The PDK used here is ASAP7 with modified .lib files: the timing, capacitance and power values were changed, while the .lef, .gds and wire RC files are unchanged. All results below are for the modified .lib, and differ from what the original PDK gives.

<file path="config.mk">
export PLATFORM = asap7
export DESIGN_NAME = adder_arb_ctrl_flat
export DESIGN_NICKNAME = d
export VERILOG_FILES = /design/src/rtl/adder_arb_ctrl_if.sv /design/src/rtl/adder_arb_ctrl.sv /design/src/flat_wrapper.sv
export SDC_FILE = /design/constraint.sdc
export NUM_CORES = 1
export LEC_CHECK = 0
export ABC_AREA = 1
export ABC_CLOCK_PERIOD_IN_PS = 220
export BUFFER_PORTS_ARGS = -buffer_cell BUFx4_ASAP7_75t_R
export CORE_ASPECT_RATIO = 0.5
export CORE_MARGIN = 1
export CORE_UTILIZATION = 55
export CORNER = TC
export DETAILED_ROUTE_END_ITERATION = 10
export GPL_ROUTABILITY_DRIVEN = 0
export GPL_TIMING_DRIVEN = 0
export MAX_ROUTING_LAYER = M5
export PLACE_DENSITY = 0.95
export REMOVE_ABC_BUFFERS = 1
export SKIP_CTS_REPAIR_TIMING = 1
export SYNTH_ARGS = -nofsm -noshare
export SYNTH_HDL_FRONTEND = slang
export SYNTH_SLANG_ARGS = --single-unit
export TC_NLDM_LIB_FILES = /design/modified/asap7sc7p5t_AO_RVT_TT_nldm_211120.lib /design/modified/asap7sc7p5t_INVBUF_RVT_TT_nldm_220122.lib /design/modified/asap7sc7p5t_OA_RVT_TT_nldm_211120.lib /design/modified/asap7sc7p5t_SIMPLE_RVT_TT_nldm_211120.lib /design/modified/asap7sc7p5t_SEQ_RVT_TT_nldm_220123.lib
</file>
<file path="constraint.sdc">
# times in ps, capacitances in fF
create_clock -name clk -period 220 [get_ports clk]
set_clock_uncertainty 10 [all_clocks]
set_input_delay 22 -clock clk [delete_from_list [all_inputs] [get_ports clk]]
set_output_delay 22 -clock clk [all_outputs]
set_load 1 [all_outputs]
</file>
<file path="src/rtl/adder_arb_ctrl_if.sv">
// Requester, response and adder-side signal bundle for adder_arb_ctrl.
// The slave modport is the arbiter's view; master is the surrounding system.
`timescale 1ns/1ps
interface adder_arb_ctrl_if;
    logic        req0_valid;
    logic [7:0]  req0_a;
    logic [7:0]  req0_b;
    logic        req0_cin;
    logic        req0_bcd;
    logic        req0_ready;

    logic        req1_valid;
    logic [7:0]  req1_a;
    logic [7:0]  req1_b;
    logic        req1_cin;
    logic        req1_bcd;
    logic        req1_ready;

    logic        rsp_valid;
    logic        rsp_id;
    logic [11:0] rsp_sum;
    logic        rsp_cout;
    logic        rsp_ready;

    logic [7:0]  add_A;
    logic [7:0]  add_B;
    logic        add_Cin;
    logic        add_Ctrl;
    logic        add_BCDCtrl;
    logic [11:0] add_Sum;
    logic        add_Cout;

    modport master (
        output req0_valid, req0_a, req0_b, req0_cin, req0_bcd,
        input  req0_ready,
        output req1_valid, req1_a, req1_b, req1_cin, req1_bcd,
        input  req1_ready,
        input  rsp_valid, rsp_id, rsp_sum, rsp_cout,
        output rsp_ready,
        input  add_A, add_B, add_Cin, add_Ctrl, add_BCDCtrl,
        output add_Sum, add_Cout
    );

    modport slave (
        input  req0_valid, req0_a, req0_b, req0_cin, req0_bcd,
        output req0_ready,
        input  req1_valid, req1_a, req1_b, req1_cin, req1_bcd,
        output req1_ready,
        output rsp_valid, rsp_id, rsp_sum, rsp_cout,
        input  rsp_ready,
        output add_A, add_B, add_Cin, add_Ctrl, add_BCDCtrl,
        input  add_Sum, add_Cout
    );
endinterface

</file>
<file path="src/rtl/adder_arb_ctrl.sv">
// Round-robin arbiter/sequencer for a shared 8-bit adder with BCD output.
// Define ADDER_ARB_CTRL_BCD_EN to honour the requesters' BCD select.
`timescale 1ns/1ps
module adder_arb_ctrl #(
    parameter int unsigned SETTLE = 1
) (
    input  logic           clk,
    input  logic           rst,
    adder_arb_ctrl_if.slave bus
);
    typedef enum logic [1:0] {
        IDLE  = 2'd0,
        DRIVE = 2'd1,
        RESP  = 2'd2
    } state_t;

    localparam logic [3:0] SETTLE_LAST = 4'(SETTLE - 1);

`ifdef ADDER_ARB_CTRL_BCD_EN
    localparam logic [11:0] SUM_MASK = 12'hFFF;
`else
    // Binary-only build: the hundreds digit can never be legitimately non-zero.
    localparam logic [11:0] SUM_MASK = 12'h0FF;
`endif

    logic [1:0] req_valid;
    logic [7:0] req_a [2];
    logic [7:0] req_b [2];
    logic [1:0] req_cin;
    logic [1:0] req_ready;

    assign req_valid = {bus.req1_valid, bus.req0_valid};
    assign req_cin   = {bus.req1_cin, bus.req0_cin};
    assign req_a[0]  = bus.req0_a;
    assign req_a[1]  = bus.req1_a;
    assign req_b[0]  = bus.req0_b;
    assign req_b[1]  = bus.req1_b;

    state_t      state_reg, state_next;
    logic        rr_reg, rr_next;
    logic [7:0]  a_reg, a_next;
    logic [7:0]  b_reg, b_next;
    logic        cin_reg, cin_next;
    logic        id_reg, id_next;
    logic [3:0]  cnt_reg, cnt_next;
    logic [11:0] sum_reg, sum_next;
    logic        cout_reg, cout_next;

    logic grant;
    logic grant_valid;
    logic accept;
    logic drive;

    // A lone requester wins outright; rr only breaks ties.
    always_comb begin
        grant_valid = |req_valid;
        if (&req_valid) begin
            grant = rr_reg;
        end else begin
            grant = req_valid[1];
        end
    end

    genvar gi;
    generate
        for (gi = 0; gi < 2; gi++) begin : g_ready
            assign req_ready[gi] = (state_reg == IDLE) && req_valid[gi] && (grant == 1'(gi));
        end
    endgenerate

    assign accept         = (state_reg == IDLE) && grant_valid;
    assign bus.req0_ready = req_ready[0];
    assign bus.req1_ready = req_ready[1];

    always_comb begin
        state_next = state_reg;
        rr_next    = rr_reg;
        a_next     = a_reg;
        b_next     = b_reg;
        cin_next   = cin_reg;
        id_next    = id_reg;
        cnt_next   = cnt_reg;
        sum_next   = sum_reg;
        cout_next  = cout_reg;
        case (state_reg)
            IDLE: begin
                if (grant_valid) begin
                    a_next     = req_a[grant];
                    b_next     = req_b[grant];
                    cin_next   = req_cin[grant];
                    id_next    = grant;
                    cnt_next   = 4'd0;
                    state_next = DRIVE;
                end
            end
            DRIVE: begin
                cnt_next = cnt_reg + 4'd1;
                if (cnt_reg == SETTLE_LAST) begin
                    sum_next   = bus.add_Sum & SUM_MASK;
                    cout_next  = bus.add_Cout;
                    state_next = RESP;
                end
            end
            RESP: begin
                if (bus.rsp_ready) begin
                    rr_next    = ~id_reg;
                    state_next = IDLE;
                end
            end
            default: state_next = IDLE;
        endcase
    end

    always_ff @(posedge clk) begin
        if (rst) begin
            state_reg <= IDLE;
            rr_reg    <= 1'b0;
            a_reg     <= 8'h00;
            b_reg     <= 8'h00;
            cin_reg   <= 1'b0;
            id_reg    <= 1'b0;
            cnt_reg   <= 4'd0;
            sum_reg   <= 12'h000;
            cout_reg  <= 1'b0;
        end else begin
            state_reg <= state_next;
            rr_reg    <= rr_next;
            a_reg     <= a_next;
            b_reg     <= b_next;
            cin_reg   <= cin_next;
            id_reg    <= id_next;
            cnt_reg   <= cnt_next;
            sum_reg   <= sum_next;
            cout_reg  <= cout_next;
        end
    end

    assign drive = (state_reg == DRIVE);

`ifdef ADDER_ARB_CTRL_BCD_EN
    logic [1:0] req_bcd;
    logic       bcd_reg, bcd_next;

    assign req_bcd = {bus.req1_bcd, bus.req0_bcd};

    always_comb begin
        bcd_next = bcd_reg;
        if (accept) begin
            bcd_next = req_bcd[grant];
        end
    end

    always_ff @(posedge clk) begin
        if (rst) begin
            bcd_reg <= 1'b0;
        end else begin
            bcd_reg <= bcd_next;
        end
    end

    assign bus.add_BCDCtrl = drive && bcd_reg;
`else
    logic bcd_unused;
    assign bcd_unused      = bus.req0_bcd | bus.req1_bcd | accept;
    assign bus.add_BCDCtrl = 1'b0;
`endif

    // The adder sees quiet zero operands whenever it is not enabled.
    assign bus.add_Ctrl = ~drive;
    assign bus.add_A    = drive ? a_reg : 8'h00;
    assign bus.add_B    = drive ? b_reg : 8'h00;
    assign bus.add_Cin  = drive && cin_reg;

    assign bus.rsp_valid = (state_reg == RESP);
    assign bus.rsp_id    = id_reg;
    assign bus.rsp_sum   = sum_reg;
    assign bus.rsp_cout  = cout_reg;
endmodule

</file>
<file path="src/flat_wrapper.sv">
// flat-port wrapper written by rule: the top's interface ports become plain ports
module adder_arb_ctrl_flat 
#(
    parameter int unsigned SETTLE = 1
)
  (clk, rst, bus_req0_valid, bus_req0_a, bus_req0_b, bus_req0_cin, bus_req0_bcd, bus_req0_ready, bus_req1_valid, bus_req1_a, bus_req1_b, bus_req1_cin, bus_req1_bcd, bus_req1_ready, bus_rsp_valid, bus_rsp_id, bus_rsp_sum, bus_rsp_cout, bus_rsp_ready, bus_add_A, bus_add_B, bus_add_Cin, bus_add_Ctrl, bus_add_BCDCtrl, bus_add_Sum, bus_add_Cout);
  adder_arb_ctrl_if bus_i ();
  input  logic clk;
  input  logic rst;
  input wire logic [$bits(bus_i.req0_valid)-1:0] bus_req0_valid;
  input wire logic [$bits(bus_i.req0_a)-1:0] bus_req0_a;
  input wire logic [$bits(bus_i.req0_b)-1:0] bus_req0_b;
  input wire logic [$bits(bus_i.req0_cin)-1:0] bus_req0_cin;
  input wire logic [$bits(bus_i.req0_bcd)-1:0] bus_req0_bcd;
  output wire logic [$bits(bus_i.req0_ready)-1:0] bus_req0_ready;
  input wire logic [$bits(bus_i.req1_valid)-1:0] bus_req1_valid;
  input wire logic [$bits(bus_i.req1_a)-1:0] bus_req1_a;
  input wire logic [$bits(bus_i.req1_b)-1:0] bus_req1_b;
  input wire logic [$bits(bus_i.req1_cin)-1:0] bus_req1_cin;
  input wire logic [$bits(bus_i.req1_bcd)-1:0] bus_req1_bcd;
  output wire logic [$bits(bus_i.req1_ready)-1:0] bus_req1_ready;
  output wire logic [$bits(bus_i.rsp_valid)-1:0] bus_rsp_valid;
  output wire logic [$bits(bus_i.rsp_id)-1:0] bus_rsp_id;
  output wire logic [$bits(bus_i.rsp_sum)-1:0] bus_rsp_sum;
  output wire logic [$bits(bus_i.rsp_cout)-1:0] bus_rsp_cout;
  input wire logic [$bits(bus_i.rsp_ready)-1:0] bus_rsp_ready;
  output wire logic [$bits(bus_i.add_A)-1:0] bus_add_A;
  output wire logic [$bits(bus_i.add_B)-1:0] bus_add_B;
  output wire logic [$bits(bus_i.add_Cin)-1:0] bus_add_Cin;
  output wire logic [$bits(bus_i.add_Ctrl)-1:0] bus_add_Ctrl;
  output wire logic [$bits(bus_i.add_BCDCtrl)-1:0] bus_add_BCDCtrl;
  input wire logic [$bits(bus_i.add_Sum)-1:0] bus_add_Sum;
  input wire logic [$bits(bus_i.add_Cout)-1:0] bus_add_Cout;
  assign bus_i.req0_valid = bus_req0_valid;
  assign bus_i.req0_a = bus_req0_a;
  assign bus_i.req0_b = bus_req0_b;
  assign bus_i.req0_cin = bus_req0_cin;
  assign bus_i.req0_bcd = bus_req0_bcd;
  assign bus_req0_ready = bus_i.req0_ready;
  assign bus_i.req1_valid = bus_req1_valid;
  assign bus_i.req1_a = bus_req1_a;
  assign bus_i.req1_b = bus_req1_b;
  assign bus_i.req1_cin = bus_req1_cin;
  assign bus_i.req1_bcd = bus_req1_bcd;
  assign bus_req1_ready = bus_i.req1_ready;
  assign bus_rsp_valid = bus_i.rsp_valid;
  assign bus_rsp_id = bus_i.rsp_id;
  assign bus_rsp_sum = bus_i.rsp_sum;
  assign bus_rsp_cout = bus_i.rsp_cout;
  assign bus_i.rsp_ready = bus_rsp_ready;
  assign bus_add_A = bus_i.add_A;
  assign bus_add_B = bus_i.add_B;
  assign bus_add_Cin = bus_i.add_Cin;
  assign bus_add_Ctrl = bus_i.add_Ctrl;
  assign bus_add_BCDCtrl = bus_i.add_BCDCtrl;
  assign bus_i.add_Sum = bus_add_Sum;
  assign bus_i.add_Cout = bus_add_Cout;
  adder_arb_ctrl #(.SETTLE(SETTLE)) u_core (.clk(clk), .rst(rst), .bus(bus_i));
endmodule
</file>
<file path="asap7_excerpts/config.mk">
# Some lines of asap7/config.mk
# A value set with ?= is a default, which the design's own settings replace.
export DONT_USE_CELLS          = *x1p*_ASAP7* *xp*_ASAP7*
export DONT_USE_CELLS          += SDF* ICG*
export IO_PLACER_H             ?= M4
export IO_PLACER_V             ?= M5
export MIN_ROUTING_LAYER       ?= M2
export MIN_CLK_ROUTING_LAYER   ?= M4
export MAX_ROUTING_LAYER       ?= M7
</file>
<file path="asap7_excerpts/tech.lef">
# Some lines of asap7/lef/asap7_tech_1x_201209.lef
LAYER M1
  TYPE ROUTING ;
  DIRECTION VERTICAL ;
  PITCH 0.036 ;
  WIDTH 0.018 ;
END M1
LAYER M2
  TYPE ROUTING ;
  DIRECTION HORIZONTAL ;
  WIDTH 0.018 ;
  PITCH 0.045 0.036 ;
END M2
LAYER M3
  TYPE ROUTING ;
  DIRECTION VERTICAL ;
  PITCH 0.036 ;
  WIDTH 0.018 ;
END M3
LAYER M4
  TYPE ROUTING ;
  DIRECTION HORIZONTAL ;
  PITCH 0.048 ;
  WIDTH 0.024 ;
END M4
LAYER M5
  TYPE ROUTING ;
  DIRECTION VERTICAL ;
  PITCH 0.048 ;
  WIDTH 0.024 ;
END M5
LAYER M6
  TYPE ROUTING ;
  DIRECTION HORIZONTAL ;
  PITCH 0.064 ;
  WIDTH 0.032 ;
END M6
LAYER M7
  TYPE ROUTING ;
  DIRECTION VERTICAL ;
  PITCH 0.064 ;
  WIDTH 0.032 ;
  TYPE ROUTING ;
  DIRECTION VERTICAL ;
END M7
# Some lines of asap7/lef/asap7sc7p5t_28_R_1x_220121a.lef
SITE asap7sc7p5t
  CLASS CORE ;
  SIZE 0.054 BY 0.270 ;
END asap7sc7p5t
</file>
<file path="asap7_excerpts/setRC.tcl">
# Some lines of asap7/setRC.tcl
# Resistance in kohm and capacitance in fF, per um of wire. Final timing uses extracted values instead.
set_layer_rc -layer M2 -resistance 4.62311E-02 -capacitance 1.84542E-01
set_layer_rc -layer M3 -resistance 3.63251E-02 -capacitance 1.53955E-01
set_layer_rc -layer M4 -resistance 2.03083E-02 -capacitance 1.89434E-01
set_layer_rc -layer M5 -resistance 1.93005E-02 -capacitance 1.71593E-01
set_layer_rc -layer M6 -resistance 1.18619E-02 -capacitance 1.76146E-01
set_layer_rc -layer M7 -resistance 1.25311E-02 -capacitance 1.47030E-01
set_wire_rc -signal -resistance 3.23151E-02 -capacitance 1.73323E-01
set_wire_rc -clock -resistance 5.13971E-02 -capacitance 1.44549E-01
</file>
<file path="asap7_excerpts/modified/cells.lib">
/* modified .lib: these are not the original PDK's values */
/* An excerpt, not the whole library; the values are the modified ones that the flow read. It holds,
   for a selection of cell families, the type with the most total area after synthesis of the first
   run. It also covers part of the worst setup path after synthesis of the first run. Delay tables
   are given for some arcs of that path, cut to the rows and columns near its slews and loads. Where
   several tables fit an arc's edges, the slowest sets its delay; tables that set no delay on this
   path are left out. The other tables are samples, cut to their first index points. All files have
   the units and conditions of the first. Other cells, attributes and tables are omitted. */
/* /design/modified/asap7sc7p5t_AO_RVT_TT_nldm_211120.lib (modified) */
library (asap7sc7p5t_AO_RVT_TT_nldm_211120) {
  delay_model : table_lookup;
  capacitive_load_unit (1,ff);
  leakage_power_unit : "1pW";
  time_unit : "1ps";
  voltage_unit : "1V";
  nom_voltage : 0.7;
  lu_table_template (delay_template_7x7_x1) {
    variable_1 : input_net_transition;
    variable_2 : total_output_net_capacitance;
  }
  power_lut_template (power_template_7x7_x1) {
    variable_1 : input_transition_time;
    variable_2 : total_output_net_capacitance;
  }
  cell (AOI211x1_ASAP7_75t_R) {
    area : 0.17496;
    leakage_power () {
      value : 71.8951;
    }
    pin (Y) {
      direction : output;
      function : "(!A1 * !B * !C) + (!A2 * !B * !C)";
      max_capacitance : 46.08;
      internal_power () {
        related_pin : "C";
        when : "(!A1 * !A2 * !B)";
        rise_power (power_template_7x7_x1) {
          index_1 ("5, 10, 20");
          index_2 ("0.72, 1.44, 2.88");
          values ( \
            "0.257714, 0.261096, 0.264054", \
            "0.251411, 0.254675, 0.259605", \
            "0.246194, 0.249715, 0.25158" \
          );
        }
      }
    }
    pin (A1) {
      direction : input;
      capacitance : 0.665295;
    }
    pin (A2) {
      direction : input;
      capacitance : 0.733097;
    }
    pin (B) {
      direction : input;
      capacitance : 0.713344;
    }
    pin (C) {
      direction : input;
      capacitance : 0.780994;
    }
  }
  cell (AOI21x1_ASAP7_75t_R) {
    area : 0.11664;
    pin (Y) {
      direction : output;
      function : "(!A1 * !B) + (!A2 * !B)";
      max_capacitance : 23.04;
      timing () {
        related_pin : "A2";
        timing_sense : negative_unate;
        timing_type : combinational;
        cell_rise (delay_template_7x7_x1) {
          index_1 ("10, 20");
          index_2 ("0.36, 0.72, 1.44");
          values ( \
            "7.24555, 8.25354, 10.287", \
            "8.85306, 10.0226, 12.1905" \
          );
        }
      }
    }
    pin (A1) {
      direction : input;
      capacitance : 0.901141;
    }
    pin (A2) {
      direction : input;
      capacitance : 0.780264;
    }
    pin (B) {
      direction : input;
      capacitance : 0.91884;
    }
  }
}
/* /design/modified/asap7sc7p5t_INVBUF_RVT_TT_nldm_220122.lib (modified) */
library (asap7sc7p5t_INVBUF_RVT_TT_nldm_211120) {
  lu_table_template (delay_template_7x7_x1) {
    variable_1 : input_net_transition;
    variable_2 : total_output_net_capacitance;
  }
  cell (BUFx12f_ASAP7_75t_R) {
    area : 0.26244;
    pin (Y) {
      direction : output;
      function : "A";
      max_capacitance : 368.64;
      timing () {
        related_pin : "A";
        timing_sense : positive_unate;
        timing_type : combinational;
        cell_rise (delay_template_7x7_x1) {
          index_1 ("10, 20");
          index_2 ("5.76, 11.52");
          values ( \
            "14.2472, 16.4195", \
            "16.963, 19.1248" \
          );
        }
      }
    }
    pin (A) {
      direction : input;
      capacitance : 1.96802;
    }
  }
  cell (BUFx2_ASAP7_75t_R) {
    area : 0.0729;
    leakage_power () {
      value : 150.069;
    }
    pin (Y) {
      direction : output;
      function : "A";
      max_capacitance : 92.16;
    }
    pin (A) {
      direction : input;
      capacitance : 0.448794;
    }
  }
  cell (INVx1_ASAP7_75t_R) {
    area : 0.04374;
    leakage_power () {
      value : 42.4618;
    }
    pin (Y) {
      direction : output;
      function : "!A";
      max_capacitance : 46.08;
    }
    pin (A) {
      direction : input;
      capacitance : 0.657124;
    }
  }
  cell (INVx4_ASAP7_75t_R) {
    area : 0.08748;
    pin (Y) {
      direction : output;
      function : "!A";
      max_capacitance : 184.32;
      timing () {
        related_pin : "A";
        timing_sense : negative_unate;
        timing_type : combinational;
        cell_rise (delay_template_7x7_x1) {
          index_1 ("20, 40, 80");
          index_2 ("2.88, 5.76, 11.52");
          values ( \
            "11.0302, 14.8001, 20.7529", \
            "14.8145, 20.0044, 27.7483", \
            "19.9316, 27.0446, 37.8532" \
          );
        }
      }
    }
    pin (A) {
      direction : input;
      capacitance : 2.47664;
    }
  }
}
/* /design/modified/asap7sc7p5t_OA_RVT_TT_nldm_211120.lib (modified) */
library (asap7sc7p5t_OA_RVT_TT_nldm_211120) {
  lu_table_template (delay_template_7x7_x1) {
    variable_1 : input_net_transition;
    variable_2 : total_output_net_capacitance;
  }
  power_lut_template (power_template_7x7_x1) {
    variable_1 : input_transition_time;
    variable_2 : total_output_net_capacitance;
  }
  cell (OAI21x1_ASAP7_75t_R) {
    area : 0.11664;
    leakage_power () {
      value : 106.465;
    }
    pin (Y) {
      direction : output;
      function : "(!A1 * !A2) + (!B)";
      max_capacitance : 46.08;
      timing () {
        related_pin : "B";
        timing_sense : negative_unate;
        timing_type : combinational;
        when : "(!A1 * A2)";
        cell_fall (delay_template_7x7_x1) {
          index_1 ("10, 20");
          index_2 ("0.72, 1.44");
          values ( \
            "10.5025, 12.7143", \
            "13.2873, 16.0567" \
          );
        }
      }
      internal_power () {
        related_pin : "B";
        when : "(!A1 * A2)";
        rise_power (power_template_7x7_x1) {
          index_1 ("5, 10, 20");
          index_2 ("0.72, 1.44, 2.88");
          values ( \
            "0.404619, 0.408965, 0.415948", \
            "0.392833, 0.400704, 0.403565", \
            "0.387712, 0.390012, 0.399086" \
          );
        }
      }
    }
    pin (A1) {
      direction : input;
      capacitance : 0.978912;
    }
    pin (A2) {
      direction : input;
      capacitance : 0.838197;
    }
    pin (B) {
      direction : input;
      capacitance : 1.10061;
    }
  }
}
/* /design/modified/asap7sc7p5t_SIMPLE_RVT_TT_nldm_211120.lib (modified) */
library (asap7sc7p5t_SIMPLE_RVT_TT_nldm_211120) {
  lu_table_template (delay_template_7x7_x1) {
    variable_1 : input_net_transition;
    variable_2 : total_output_net_capacitance;
  }
  cell (AND3x1_ASAP7_75t_R) {
    area : 0.08748;
    leakage_power () {
      value : 94.7144;
    }
    pin (Y) {
      direction : output;
      function : "(A * B * C)";
      max_capacitance : 46.08;
      timing () {
        related_pin : "A";
        timing_sense : positive_unate;
        timing_type : combinational;
        cell_rise (delay_template_7x7_x1) {
          index_1 ("5, 10, 20");
          index_2 ("0.72, 1.44, 2.88");
          values ( \
            "13.1419, 15.4114, 19.2925", \
            "13.9194, 16.2172, 20.0538", \
            "15.6391, 17.8708, 21.7452" \
          );
        }
      }
    }
    pin (A) {
      direction : input;
      capacitance : 0.460009;
    }
    pin (B) {
      direction : input;
      capacitance : 0.431352;
    }
    pin (C) {
      direction : input;
      capacitance : 0.430786;
    }
  }
  cell (NAND2x1_ASAP7_75t_R) {
    area : 0.08748;
    leakage_power () {
      value : 62.0401;
    }
    pin (Y) {
      direction : output;
      function : "(!A) + (!B)";
      max_capacitance : 46.08;
    }
    pin (A) {
      direction : input;
      capacitance : 0.960478;
    }
    pin (B) {
      direction : input;
      capacitance : 0.960621;
    }
  }
  cell (NAND2x2_ASAP7_75t_R) {
    area : 0.1458;
    pin (Y) {
      direction : output;
      function : "(!A) + (!B)";
      max_capacitance : 92.16;
      timing () {
        related_pin : "B";
        timing_sense : negative_unate;
        timing_type : combinational;
        cell_fall (delay_template_7x7_x1) {
          index_1 ("20, 40");
          index_2 ("2.88, 5.76, 11.52");
          values ( \
            "15.0003, 20.2058, 29.4711", \
            "19.2849, 26.3719, 37.2083" \
          );
        }
      }
    }
    pin (A) {
      direction : input;
      capacitance : 1.86439;
    }
    pin (B) {
      direction : input;
      capacitance : 1.97833;
    }
  }
  cell (NOR2x1_ASAP7_75t_R) {
    area : 0.08748;
    leakage_power () {
      value : 53.3408;
    }
    pin (Y) {
      direction : output;
      function : "(!A * !B)";
      max_capacitance : 46.08;
      timing () {
        related_pin : "A";
        timing_sense : negative_unate;
        timing_type : combinational;
        cell_rise (delay_template_7x7_x1) {
          index_1 ("5, 10, 20");
          index_2 ("0.72, 1.44");
          values ( \
            "7.50189, 9.76969", \
            "8.71725, 11.003", \
            "10.6469, 13.1903" \
          );
        }
      }
    }
    pin (A) {
      direction : input;
      capacitance : 1.13154;
    }
    pin (B) {
      direction : input;
      capacitance : 1.14941;
    }
  }
  cell (OR3x1_ASAP7_75t_R) {
    area : 0.08748;
    leakage_power () {
      value : 83.9685;
    }
    pin (Y) {
      direction : output;
      function : "(A) + (B) + (C)";
      max_capacitance : 46.08;
      timing () {
        related_pin : "A";
        timing_sense : positive_unate;
        timing_type : combinational;
        cell_rise (delay_template_7x7_x1) {
          index_1 ("5, 10");
          index_2 ("0.72, 1.44, 2.88");
          values ( \
            "10.9099, 13.4193, 18.1882", \
            "12.2839, 14.7886, 19.565" \
          );
        }
      }
    }
    pin (A) {
      direction : input;
      capacitance : 0.644745;
    }
    pin (B) {
      direction : input;
      capacitance : 0.602838;
    }
    pin (C) {
      direction : input;
      capacitance : 0.603149;
    }
  }
  cell (TIELOx1_ASAP7_75t_R) {
    area : 0.04374;
    leakage_power () {
      value : 1.02647;
    }
    pin (L) {
      direction : output;
      function : "0";
    }
  }
}
/* /design/modified/asap7sc7p5t_SEQ_RVT_TT_nldm_220123.lib (modified) */
library (asap7sc7p5t_SEQ_RVT_TT_nldm_220123) {
  lu_table_template (delay_template_7x7) {
    variable_1 : input_net_transition;
    variable_2 : total_output_net_capacitance;
  }
  power_lut_template (passive_power_template_7x1) {
    variable_1 : input_transition_time;
  }
  cell (DFFHQNx1_ASAP7_75t_R) {
    area : 0.2916;
    leakage_power () {
      value : 241.224;
    }
    pin (QN) {
      direction : output;
      function : "IQN";
      max_capacitance : 46.08;
      timing () {
        related_pin : "CLK";
        timing_sense : non_unate;
        timing_type : rising_edge;
        cell_fall (delay_template_7x7) {
          index_1 ("5, 10, 20");
          index_2 ("1.44, 2.88, 5.76, 11.52");
          values ( \
            "33.4152, 38.9036, 47.105, 60.7218", \
            "34.5619, 40.0508, 48.2525, 61.866", \
            "36.722, 42.2098, 50.4135, 64.0317" \
          );
        }
      }
    }
    pin (CLK) {
      direction : input;
      capacitance : 0.50322;
      internal_power () {
        when : "(!D * !QN)";
        fall_power (passive_power_template_7x1) {
          index_1 ("5, 10");
          values ( \
            "0.671389, 0.667374" \
          );
        }
      }
    }
    pin (D) {
      direction : input;
      capacitance : 0.592351;
    }
    ff (IQN,IQNN) {
      clocked_on : "CLK";
      next_state : "!D";
    }
  }
}
</file>
The following results are with the modified .lib, not the original.
Cells and area after synthesis of the first run, for the excerpt's cell types
{ "synth_cell_usage": {"columns": ["cell", "n", "area_um2"], "rows": [
  ["DFFHQNx1", 34, 9.914],
  ["AOI211x1", 27, 4.724],
  ["OAI21x1", 35, 4.082],
  ["INVx1", 77, 3.368],
  ["AND3x1", 38, 3.324],
  ["AOI21x1", 18, 2.100],
  ["NOR2x1", 22, 1.925],
  ["BUFx2", 16, 1.166],
  ["BUFx12f", 2, 0.525],
  ["INVx4", 2, 0.175],
  ["NAND2x1", 2, 0.175],
  ["NAND2x2", 1, 0.146],
  ["OR3x1", 1, 0.087],
  ["TIELOx1", 1, 0.044],
  ["types not in the excerpt (10)", 24, 2.479],
  ["all cells", 300, 34.234]
]} }

Cell delays on the worst setup path before layout of the first run
Ideal clock, no wire load.
{ "synth_launch": {"path_kind": "register -> register", "launch_clock_arrival_ps": 0.0} }
{ "synth_arcs": {"columns": ["cell", "pins", "edge_in_out", "in_slew_ps", "load_cap_fF", "cell_delay_ps", "t_out_ps"], "rows": [
  ["DFFHQNx1", "CLK->QN", "rise->fall", 0.0, 4.95, 43.6, 43.6],
  ["INVx4", "A->Y", "fall->rise", 31.7, 6.53, 18.8, 62.4],
  ["NAND2x2", "B->Y", "rise->fall", 22.0, 5.02, 19.4, 81.9],
  ["INVx4", "A->Y", "fall->rise", 24.4, 4.63, 14.3, 96.2],
  ["BUFx12f", "A->Y", "rise->rise", 16.3, 9.00, 17.2, 113.4],
  ["OAI21x1", "B->Y", "rise->fall", 10.1, 0.78, 10.7, 124.1],
  ["AOI21x1", "A2->Y", "fall->rise", 11.8, 0.59, 8.2, 132.3]
]} }
{ "synth_capture": {"t_arrival_ps": 132.3, "required_time_ps": 196.6, "setup_slack_ps": 64.2} }

The following results are with the modified .lib, not the original.
==> flow_summary.yaml, run 1 <==
detailed_routing:
  wirelength_um: 732
  viasPerCell: 6.32
  firstDrtPassIters: 3
  initialDrtViolationCount: 64
  final_antenna_net_count: 0
  wl_per_cell_um: 1.72
  drc: 0
  num_vias: 2685
floorplan:
  die_h_um: 7.58
  core_area_um2: 60.1
  die_w_um: 13.2
  rows: 20
  start_util: 0.570
  die-area_um2: 99.7
  ioPinCount: 90
synthesis:
  ys_warn_count: 1
  ys_ff_latch: 34
  synth.avg_cell_area_um2: 0.114
  synthDistinctLibCells: 24
  yosysTopAreaCellShare: 0.290
  synth_top_area_cell: "DFFHQNx1"
  synthTopCellsByArea: "DFFHQNx1, AOI211x1, OAI21x1"
  synth_area_um2: 34.2
  ys_seq_area_frac: 0.290
  postSynthCellCount: 300
pwr:
  vdd_drop_max_uv: 12200
  powerDensity_nw_per_um2: 15400
  leakage_nw: 37.0
worst_setup_path:
  path_class: "reg2out"
  crit_path_end_kind: "primary output"
  cp-start-kind: "register"
  critPathArrivalTime_ps: 184
  crit_fanout: 18
  required_ps: 188
worst_hold_path:
  hp-class: "in2reg"
timing:
  relSlewSlack: 0.632
  drv_slew: 0
  setup_viol: 0
  fin_tns_setup_ps: 0
  fmax_mhz: 4630
  worst-slew-pin-transition_ps: 118
  min_period_over_period: 0.982
  timing.final.crit_period_ps: 216
  final_hold_viol_count: 0
  setup_ws_ps: 4.06
global_route:
  gr-total-overflow: 0
  grt_pass1_vias: 2670
  grt_max_degree: 37
  grtUsageTotal: 0.110
  grt_pass1_wl_um: 1130
cells_and_area:
  stdcell_count: 425
  drive_gt1_frac: 0.322
  nNetsFinal: 438
  n_antenna_cell: 0
  area_growth_pct: 27.8
  final_cell_mix: "BUFx4, INVx1, AND3x1"
  layout_commonest_cell: "BUFx4"
  design_area_um2: 43.7
cts:
  cts.sinks: 34
  path_clk_slew_ps: 19
  cts-root-buf: "BUFx4"
  cts_tree: "built"
  htreeDepth: 2
  numCtsBuffers: 5
  clock_path_buffers: 2
  insertion_delay_ps: 45
job:
  maxCapViolCount: 0
status:
  status: "completed"
placement:
  dpl_cell_area_um2: 40.9
  dp_cells: 396
  io_buffers: 78
  dp_slack_ps: -11.0
  hpwlAfterDp_um: 498
==> layer usage <==
layer,vias up,wire [µm],global-route usage,share of wire
M1,1108,-,-,-
M2,1363,250,0.159,0.34
M3,151,378,0.186,0.52
M4,63,48,0.0286,0.066
M5,0,54,0.0392,0.074
M6,0,0,-,0
M7,-,0,-,0
==> report_power, final <==
group | switching [W] | internal (W) | leakage [nW]
Combinational | 0.000142 | 0.000124 | 27.8
Clock | 0.0000636 | 0.0000542 | 1.04
Sequential | 0.0000159 | 0.000274 | 8.15
==> Yosys cell counts <==
master	n
INVx1	77
AND3x1	38
OAI21x1	35
DFFHQNx1	34
AOI211x1	27
NOR2x1	22
AOI21x1	18
BUFx2	16
AO21x1	5
BUFx3	4
AND2x2	3
BUFx6f	3
INVx2	3
AND2x4	2
BUFx12f	2
INVx4	2
NAND2x1	2
AOI22x1	1
BUFx4f	1
NAND2x2	1
NOR2x2	1
OA211x2	1
OR3x1	1
TIELOx1	1
==> path summary, 6_finish.rpt <==
path / slack [ps] / to / cells past startpoint / from
worst max-delay path: 4 / bus_req1_ready / 5 / u_core.rr_reg
worst min-delay path: 0.8 / u_core.a_reg[2] / 4 / bus_req0_a[2]
worst max register to register: 22 / u_core.bus.rsp_sum[7] / 6 / u_core.state_reg[0]
worst min register to register: 32 / u_core.bus.rsp_sum[5] / 3 / u_core.bus.rsp_sum[5]
==> worst max-delay path, stage by stage, from the launching register on <==
cell	delay [ps]
DFFHQNx2	50
AND2x6	23
NOR2x2	11
NAND2x2	19
INVx1	9
BUFx4	21
==> stage by stage <==
step                      utilization  power, W  hold slack (ps)
after floorplan                     -  0.000471             8.60
after global placement          0.682  0.000543             31.9
after detailed placement        0.682  0.000550             32.8
after CTS                       0.695  0.000660            -6.71
after global routing            0.728  0.000696          -0.0333
final                           0.728  0.000674            0.832
==> final cells by class <==
class | instances | area, µm²
Multi-Input combinational cell | 157 | 18.2
Fill cell | 294 | 16.3
Sequential cell | 34 | 9.94
Timing Repair Buffer | 99 | 9.71
Inverter | 82 | 3.73
Tap cell | 40 | 1.17
Clock buffer | 7 | 0.744
Tie cell | 5 | 0.219
Clock inverter | 1 | 0.0583
==> cell families (layout without fill, tap and decap cells) <==
kind of cell	Yosys count	count (layout)	share of synthesized area
AO/OA/AOI/OAI	87	87	0.339
other	1	5	0.00128
buffers and inverters	108	189	0.184
flip-flops	34	34	0.290
AND/OR/NAND/NOR	70	70	0.186
Power figures use the tool's default switching activity.
==> run 2, diff against run 1 <==
--- a/config.mk
+++ b/config.mk
@@ -10,13 +10,13 @@
 export BUFFER_PORTS_ARGS = -buffer_cell BUFx4_ASAP7_75t_R
 export CORE_ASPECT_RATIO = 0.5
 export CORE_MARGIN = 1
-export CORE_UTILIZATION = 55
+export CORE_UTILIZATION = 30
 export CORNER = TC
 export DETAILED_ROUTE_END_ITERATION = 10
 export GPL_ROUTABILITY_DRIVEN = 0
 export GPL_TIMING_DRIVEN = 0
 export MAX_ROUTING_LAYER = M5
-export PLACE_DENSITY = 0.95
+export PLACE_DENSITY = 0.63
 export REMOVE_ABC_BUFFERS = 1
 export SKIP_CTS_REPAIR_TIMING = 1
 export SYNTH_ARGS = -nofsm -noshare
The following results are with the modified .lib, not the original.
==> run 2 against run 1 <==
Net effect:
- combinational power about the same
- core utilization decreased by 32 points
- flip-flop and latch count unchanged
- clock power increased by 14%
- critical path depth unchanged
- highest routed layer unchanged
- die area grew 64%
==> flow_summary.yaml, run 2 (same netlist as run 1, synthesis figures left out) <==
cts:
  path_clk_slew_ps: 19
  cts-root-buf: "BUFx4"
  htreeDepth: 2
  cts_tree: "built"
  clock_path_buffers: 2
  insertion_delay_ps: 46
  cts.sinks: 34
  numCtsBuffers: 5
worst_setup_path:
  cpMaxStageDelayCell: "DFFHQNx2"
  critical_path.top_delay_family: "simple AND/OR/NAND/NOR gates"
  path_class: "reg2out"
  crit_fanout: 18
  critical_path.cell_chain: "AND2x4 > NOR2x1 > NAND2x1 > INVx1 > BUFx4"
  max_stage_delay_ps: 46
  critPathArrivalTime_ps: 181
  cp_num_buf_inv: 2
  cp-start-kind: "register"
  required_ps: 188
  crit_path_end_kind: "primary output"
placement:
  io_buffers: 78
  dp_cells: 410
  hpwlAfterDp_um: 489
floorplan:
  ioPinCount: 90
  core_area_um2: 110
  die-area_um2: 163
  rows: 27
  start_util: 0.312
  die_h_um: 9.55
  die_w_um: 17.1
cells_and_area:
  fillers: 579
  stdcell_count: 441
  area_growth_pct: 29.4
  layout_commonest_cell: "BUFx4"
  drive_gt1_frac: 0.320
  nNetsFinal: 440
  final_cell_mix: "BUFx4, INVx1, AND3x1"
  n_antenna_cell: 0
global_route:
  grt_pass1_vias: 2447
  grt_pass1_wl_um: 1100
  gr-total-overflow: 0
  grtUsageTotal: 0.0679
  grt_max_degree: 37
timing:
  fmax_mhz: 4690
  setup_viol: 0
  rsz0062_at_grt: "true"
  drv_slew: 0
  final_hold_viol_count: 0
  holdWs_ps: 1.04
  relSlewSlack: 0.630
  timing.final.crit_period_ps: 213
  min_period_over_period: 0.969
  worst-slew-pin-transition_ps: 118
detailed_routing:
  num_vias: 2606
  initialDrtViolationCount: 30
  final_antenna_net_count: 0
  drc: 0
  firstDrtPassIters: 2
  viasPerCell: 5.91
  wl_per_cell_um: 1.63
  wirelength_um: 717
status:
  status: "completed"
pwr:
  power_frac_seq: 0.416
  p_int_w: 0.000469
  switchingPower_w: 0.000220
  vdd_drop_max_uv: 3800
  p_clk_frac: 0.194
  leakage_nw: 37.1
  comb_power_share: 0.390
  swShare: 0.320
  powerDensity_nw_per_um2: 15600
job:
  maxCapViolCount: 0
worst_hold_path:
  hp-class: "in2reg"
## run 2: changes by cell type in the layout (fill, tap and decap cells not counted)
cell,delta
INVx2,-1
BUFx2,+2
NAND2x1,+1
NOR2x1,+1
BUFx6f,+2
NAND2x2,-1
BUFx3,-1
NOR2x2,-1
AND2x6,-1
AND2x4,+1
## run 2: final timing paths
| check | from | to | slack, ps | cells after the start |
|---|---|---|---|---|
| setup / recovery | u_core.rr_reg | bus_req1_ready | 7 | 5 |
| hold / removal | bus_req0_a[0] | u_core.a_reg[0] | 1 | 4 |
| setup reg to reg | u_core.state_reg[0] | u_core.bus.rsp_sum[1] | 13 | 7 |
| hold reg to reg | u_core.bus.rsp_sum[0] | u_core.bus.rsp_sum[0] | 32 | 3 |
## run 2: tightest hold or removal path: cells and delay by family
kind / cells / cell delay [ps]
compound gates: 1 / 6
buf+inv: 1 / 18
simple gates: 2 / 19
## run 2: power groups by stage
stage,Sequential (W),Combinational (W),Clock [W]
2_1_floorplan,0.000298,0.000173,0
3_3_place_gp,0.000301,0.000249,0
3_5_place_dp,0.000301,0.000250,0
4_1_cts,0.000292,0.000251,0.000137
5_1_grt,0.000288,0.000286,0.000143
6_report,0.000287,0.000269,0.000134
## run 2: area by class of cell
cell class / count / area, µm² / area share
Tie cell: 5 / 0.219 / 0.00494
Multi-Input combinational cell: 157 / 18.0 / 0.407
Sequential cell: 34 / 9.94 / 0.224
Tap cell: 54 / 1.57 / 0.0355
Timing Repair Buffer: 101 / 9.86 / 0.223
Inverter: 82 / 3.73 / 0.0843
Clock buffer: 8 / 0.948 / 0.0214
## run 2: layer usage
| layer | share of wire | track usage | wire length [µm] | vias up |
|---|---|---|---|---|
| M1 | - | - | - | 1112 |
| M2 | 0.44 | 0.115 | 315 | 1315 |
| M5 | 0.064 | 0.0218 | 46 | 0 |
| M4 | 0.064 | 0.0198 | 46 | 60 |
| M7 | 0 | - | 0 | - |
| M3 | 0.43 | 0.0988 | 308 | 119 |
| M6 | 0 | - | 0 | 0 |
## run 2: per-stage QoR
step | area [µm²] | util | total power, W | setup TNS [ps] | worst slack, ps
floorplan | 31.8 | - | 0.000471 | 0 | 31.4
global placement | 41.3 | 0.376 | 0.000550 | -21.1 | -12.0
detailed placement | 41.3 | 0.376 | 0.000551 | -17.2 | -12.2
CTS | 42.3 | 0.385 | 0.000679 | -97.7 | -56.0
global route | 44.3 | 0.403 | 0.000717 | -1.06 | -1.06
finish | 44.3 | 0.403 | 0.000689 | 0 | 6.92
==> run 3, diff against run 2 <==
--- a/config.mk
+++ b/config.mk
@@ -5,18 +5,17 @@
 export SDC_FILE = /design/constraint.sdc
 export NUM_CORES = 1
 export LEC_CHECK = 0
-export ABC_AREA = 1
 export ABC_CLOCK_PERIOD_IN_PS = 220
 export BUFFER_PORTS_ARGS = -buffer_cell BUFx4_ASAP7_75t_R
 export CORE_ASPECT_RATIO = 0.5
 export CORE_MARGIN = 1
-export CORE_UTILIZATION = 30
+export CORE_UTILIZATION = 35
 export CORNER = TC
 export DETAILED_ROUTE_END_ITERATION = 10
 export GPL_ROUTABILITY_DRIVEN = 0
 export GPL_TIMING_DRIVEN = 0
 export MAX_ROUTING_LAYER = M5
-export PLACE_DENSITY = 0.63
+export PLACE_DENSITY = 0.71
 export REMOVE_ABC_BUFFERS = 1
 export SKIP_CTS_REPAIR_TIMING = 1
 export SYNTH_ARGS = -nofsm -noshare
The following results are with the modified .lib, not the original.
==> run 3 against run 2 <==
Net effect:
- critical path type unchanged
- highest routed layer unchanged
- non-clock buffer count is 3 lower
- critical endpoint is now bus_add_A[3]
- via count is 15% lower
- sequential share of layout area is 4.4 points higher
- area after synthesis is 16% lower
- cell count is 22% lower
==> flow_summary.yaml, run 3 <==
cts:
  numCtsBuffers: 5
  cts-root-buf: "BUFx4"
  path_clk_slew_ps: 18
  cts.sinks: 34
  insertion_delay_ps: 45
  htreeDepth: 2
  clock_path_buffers: 2
  cts_tree: "built"
pwr:
  vdd_drop_max_uv: 5760
  powerDensity_nw_per_um2: 17500
  total_power_w: 0.000646
  leakage_nw: 34.5
global_route:
  gr-total-overflow: 0
  grt_max_degree: 38
  grt_pass1_vias: 2116
  grt_pass1_wl_um: 942
  grtUsageTotal: 0.0769
timing:
  worst-slew-pin-transition_ps: 163
  rsz0062_at_grt: "false"
  min_period_over_period: 0.960
  relSlewSlack: 0.491
  timing.final.crit_period_ps: 211
  final_hold_viol_count: 0
  setup_viol: 0
  setup_ws_ps: 8.70
  fin_tns_setup_ps: 0
  drv_slew: 0
  fmax_mhz: 4730
synthesis:
  synth.avg_cell_area_um2: 0.123
  ys_ff_latch: 34
  ys_seq_area_frac: 0.344
  synth_area_um2: 28.8
  ys_warn_count: 1
  postSynthCellCount: 235
  synth.top_cells.by_count: "BUFx2, DFFHQNx1, AO21x1, OA211x2"
  ys.flop_type: "DFFHQNx1"
  synth_most_common_cell: "BUFx2"
  yosysTopAreaCellShare: 0.344
  ys_async_sr_fraction: 0
  synthTopCellsByArea: "DFFHQNx1, OA211x2, BUFx2"
  synthDistinctLibCells: 25
  synth_top_area_cell: "DFFHQNx1"
job:
  maxCapViolCount: 0
floorplan:
  ioPinCount: 90
  die_w_um: 14.8
  die-area_um2: 125
  die_h_um: 8.41
  start_util: 0.362
  core_area_um2: 79.5
  rows: 23
placement:
  hpwlAfterDp_um: 440
  io_buffers: 78
  dp_cells: 314
  dp_slack_ps: -126
detailed_routing:
  initialDrtViolationCount: 28
  final_antenna_net_count: 0
  viasPerCell: 6.46
  wl_per_cell_um: 1.88
  drc: 0
  wirelength_um: 645
  firstDrtPassIters: 2
  num_vias: 2221
worst_setup_path:
  critical_path.cell_chain: "INVx6 > NAND2x2 > BUFx6f > NOR2x1 > BUFx4"
  crit_path_end_kind: "primary output"
  path_class: "reg2out"
  cpMaxStageDelayCell: "DFFHQNx2"
  required_ps: 188
  r2r_setup_slack_ps: 15
  crit_start: "u_core.state_reg[0]"
  cp-start-kind: "register"
  critPathArrivalTime_ps: 179
  max_stage_delay_ps: 48
  crit_fanout: 10
  r2r_start: "u_core.state_reg[1]"
cells_and_area:
  area_growth_pct: 28.6
  n_antenna_cell: 0
  stdcell_count: 344
  drive_gt1_frac: 0.503
  nNetsFinal: 351
  layout_commonest_cell: "BUFx4"
  final_cell_mix: "BUFx4, DFFHQNx1, OA211x2, AO21x1, AND3x1"
worst_hold_path:
  hp-class: "in2reg"
  min_from: "bus_rsp_ready"
status:
  status: "completed"
run 3: changes by cell type after synthesis, sizes merged, moves of 23 or more:
cell    previous run  this run
INV               82        14
AO21               5        28
OA211              1        28
BUF               26        49
OAI21             35         2
AOI211            27         0
run 3: cell families after synthesis:
group                     Yosys count  synth area share
other                               1           0.00152
and+or+nand+nor                    75             0.250
buffers and inverters              63             0.181
DFF                                34             0.344
xor gates and xnor gates            1           0.00557
AOI/OAI and AO/OA                  61             0.218
run 3: worst max-delay path: cells and delay by family (launching register included):
kind / cells / cell delay, ps
buf+inv: 3 / 56
simple gates: 2 / 23
flops: 1 / 48
run 3: area by class of cell:
| type | count | area, µm² |
|---|---|---|
| fillers | 408 | 42.5 |
| multi-input cells | 139 | 14.2 |
| flip-flops and latches | 34 | 9.94 |
| repair buffers | 98 | 9.84 |
| well taps | 46 | 1.34 |
| clock buffers | 7 | 0.744 |
| inverters | 14 | 0.685 |
| tie cells | 5 | 0.219 |
| clock inverters | 1 | 0.0583 |
run 3: worst paths after layout:
kind | endpoint | cells past startpoint
max | bus_add_A[3] | 5
min | u_core.state_reg[1] | 4
min reg2reg | u_core.cnt_reg[1] | 2
max reg2reg | u_core.bus.rsp_sum[2] | 4
run 3: per-layer routing:
metal / global-route usage / routed length, µm / vias to the layer above
M2: 0.119 / 253 / 1138
M5: 0.0313 / 48 / 0
M3: 0.117 / 298 / 137
M6: - / 0 / 0
M4: 0.0220 / 45 / 60
M7: - / 0 / -
M1: - / - / 886
run 3: report_power, final:
part | internal [W] | total, W | switching, W | leakage (nW)
registers | 0.000269 | 0.000292 | 0.0000235 | 8.15
logic | 0.000139 | 0.000236 | 0.0000966 | 25.3
clock network | 0.0000542 | 0.000118 | 0.0000641 | 1.04
total | 0.000462 | 0.000646 | 0.000184 | 34.5
run 3: metrics by stage:
step | hold WS (ps) | instance area, µm² | util
finish | 5.65 | 37.0 | 0.466
global placement | 29.5 | 33.7 | 0.424
detailed placement | 29.7 | 33.7 | 0.424
CTS | -19.7 | 34.5 | 0.434
floorplan | 8.60 | 24.4 | -
global route | 4.49 | 37.0 | 0.466
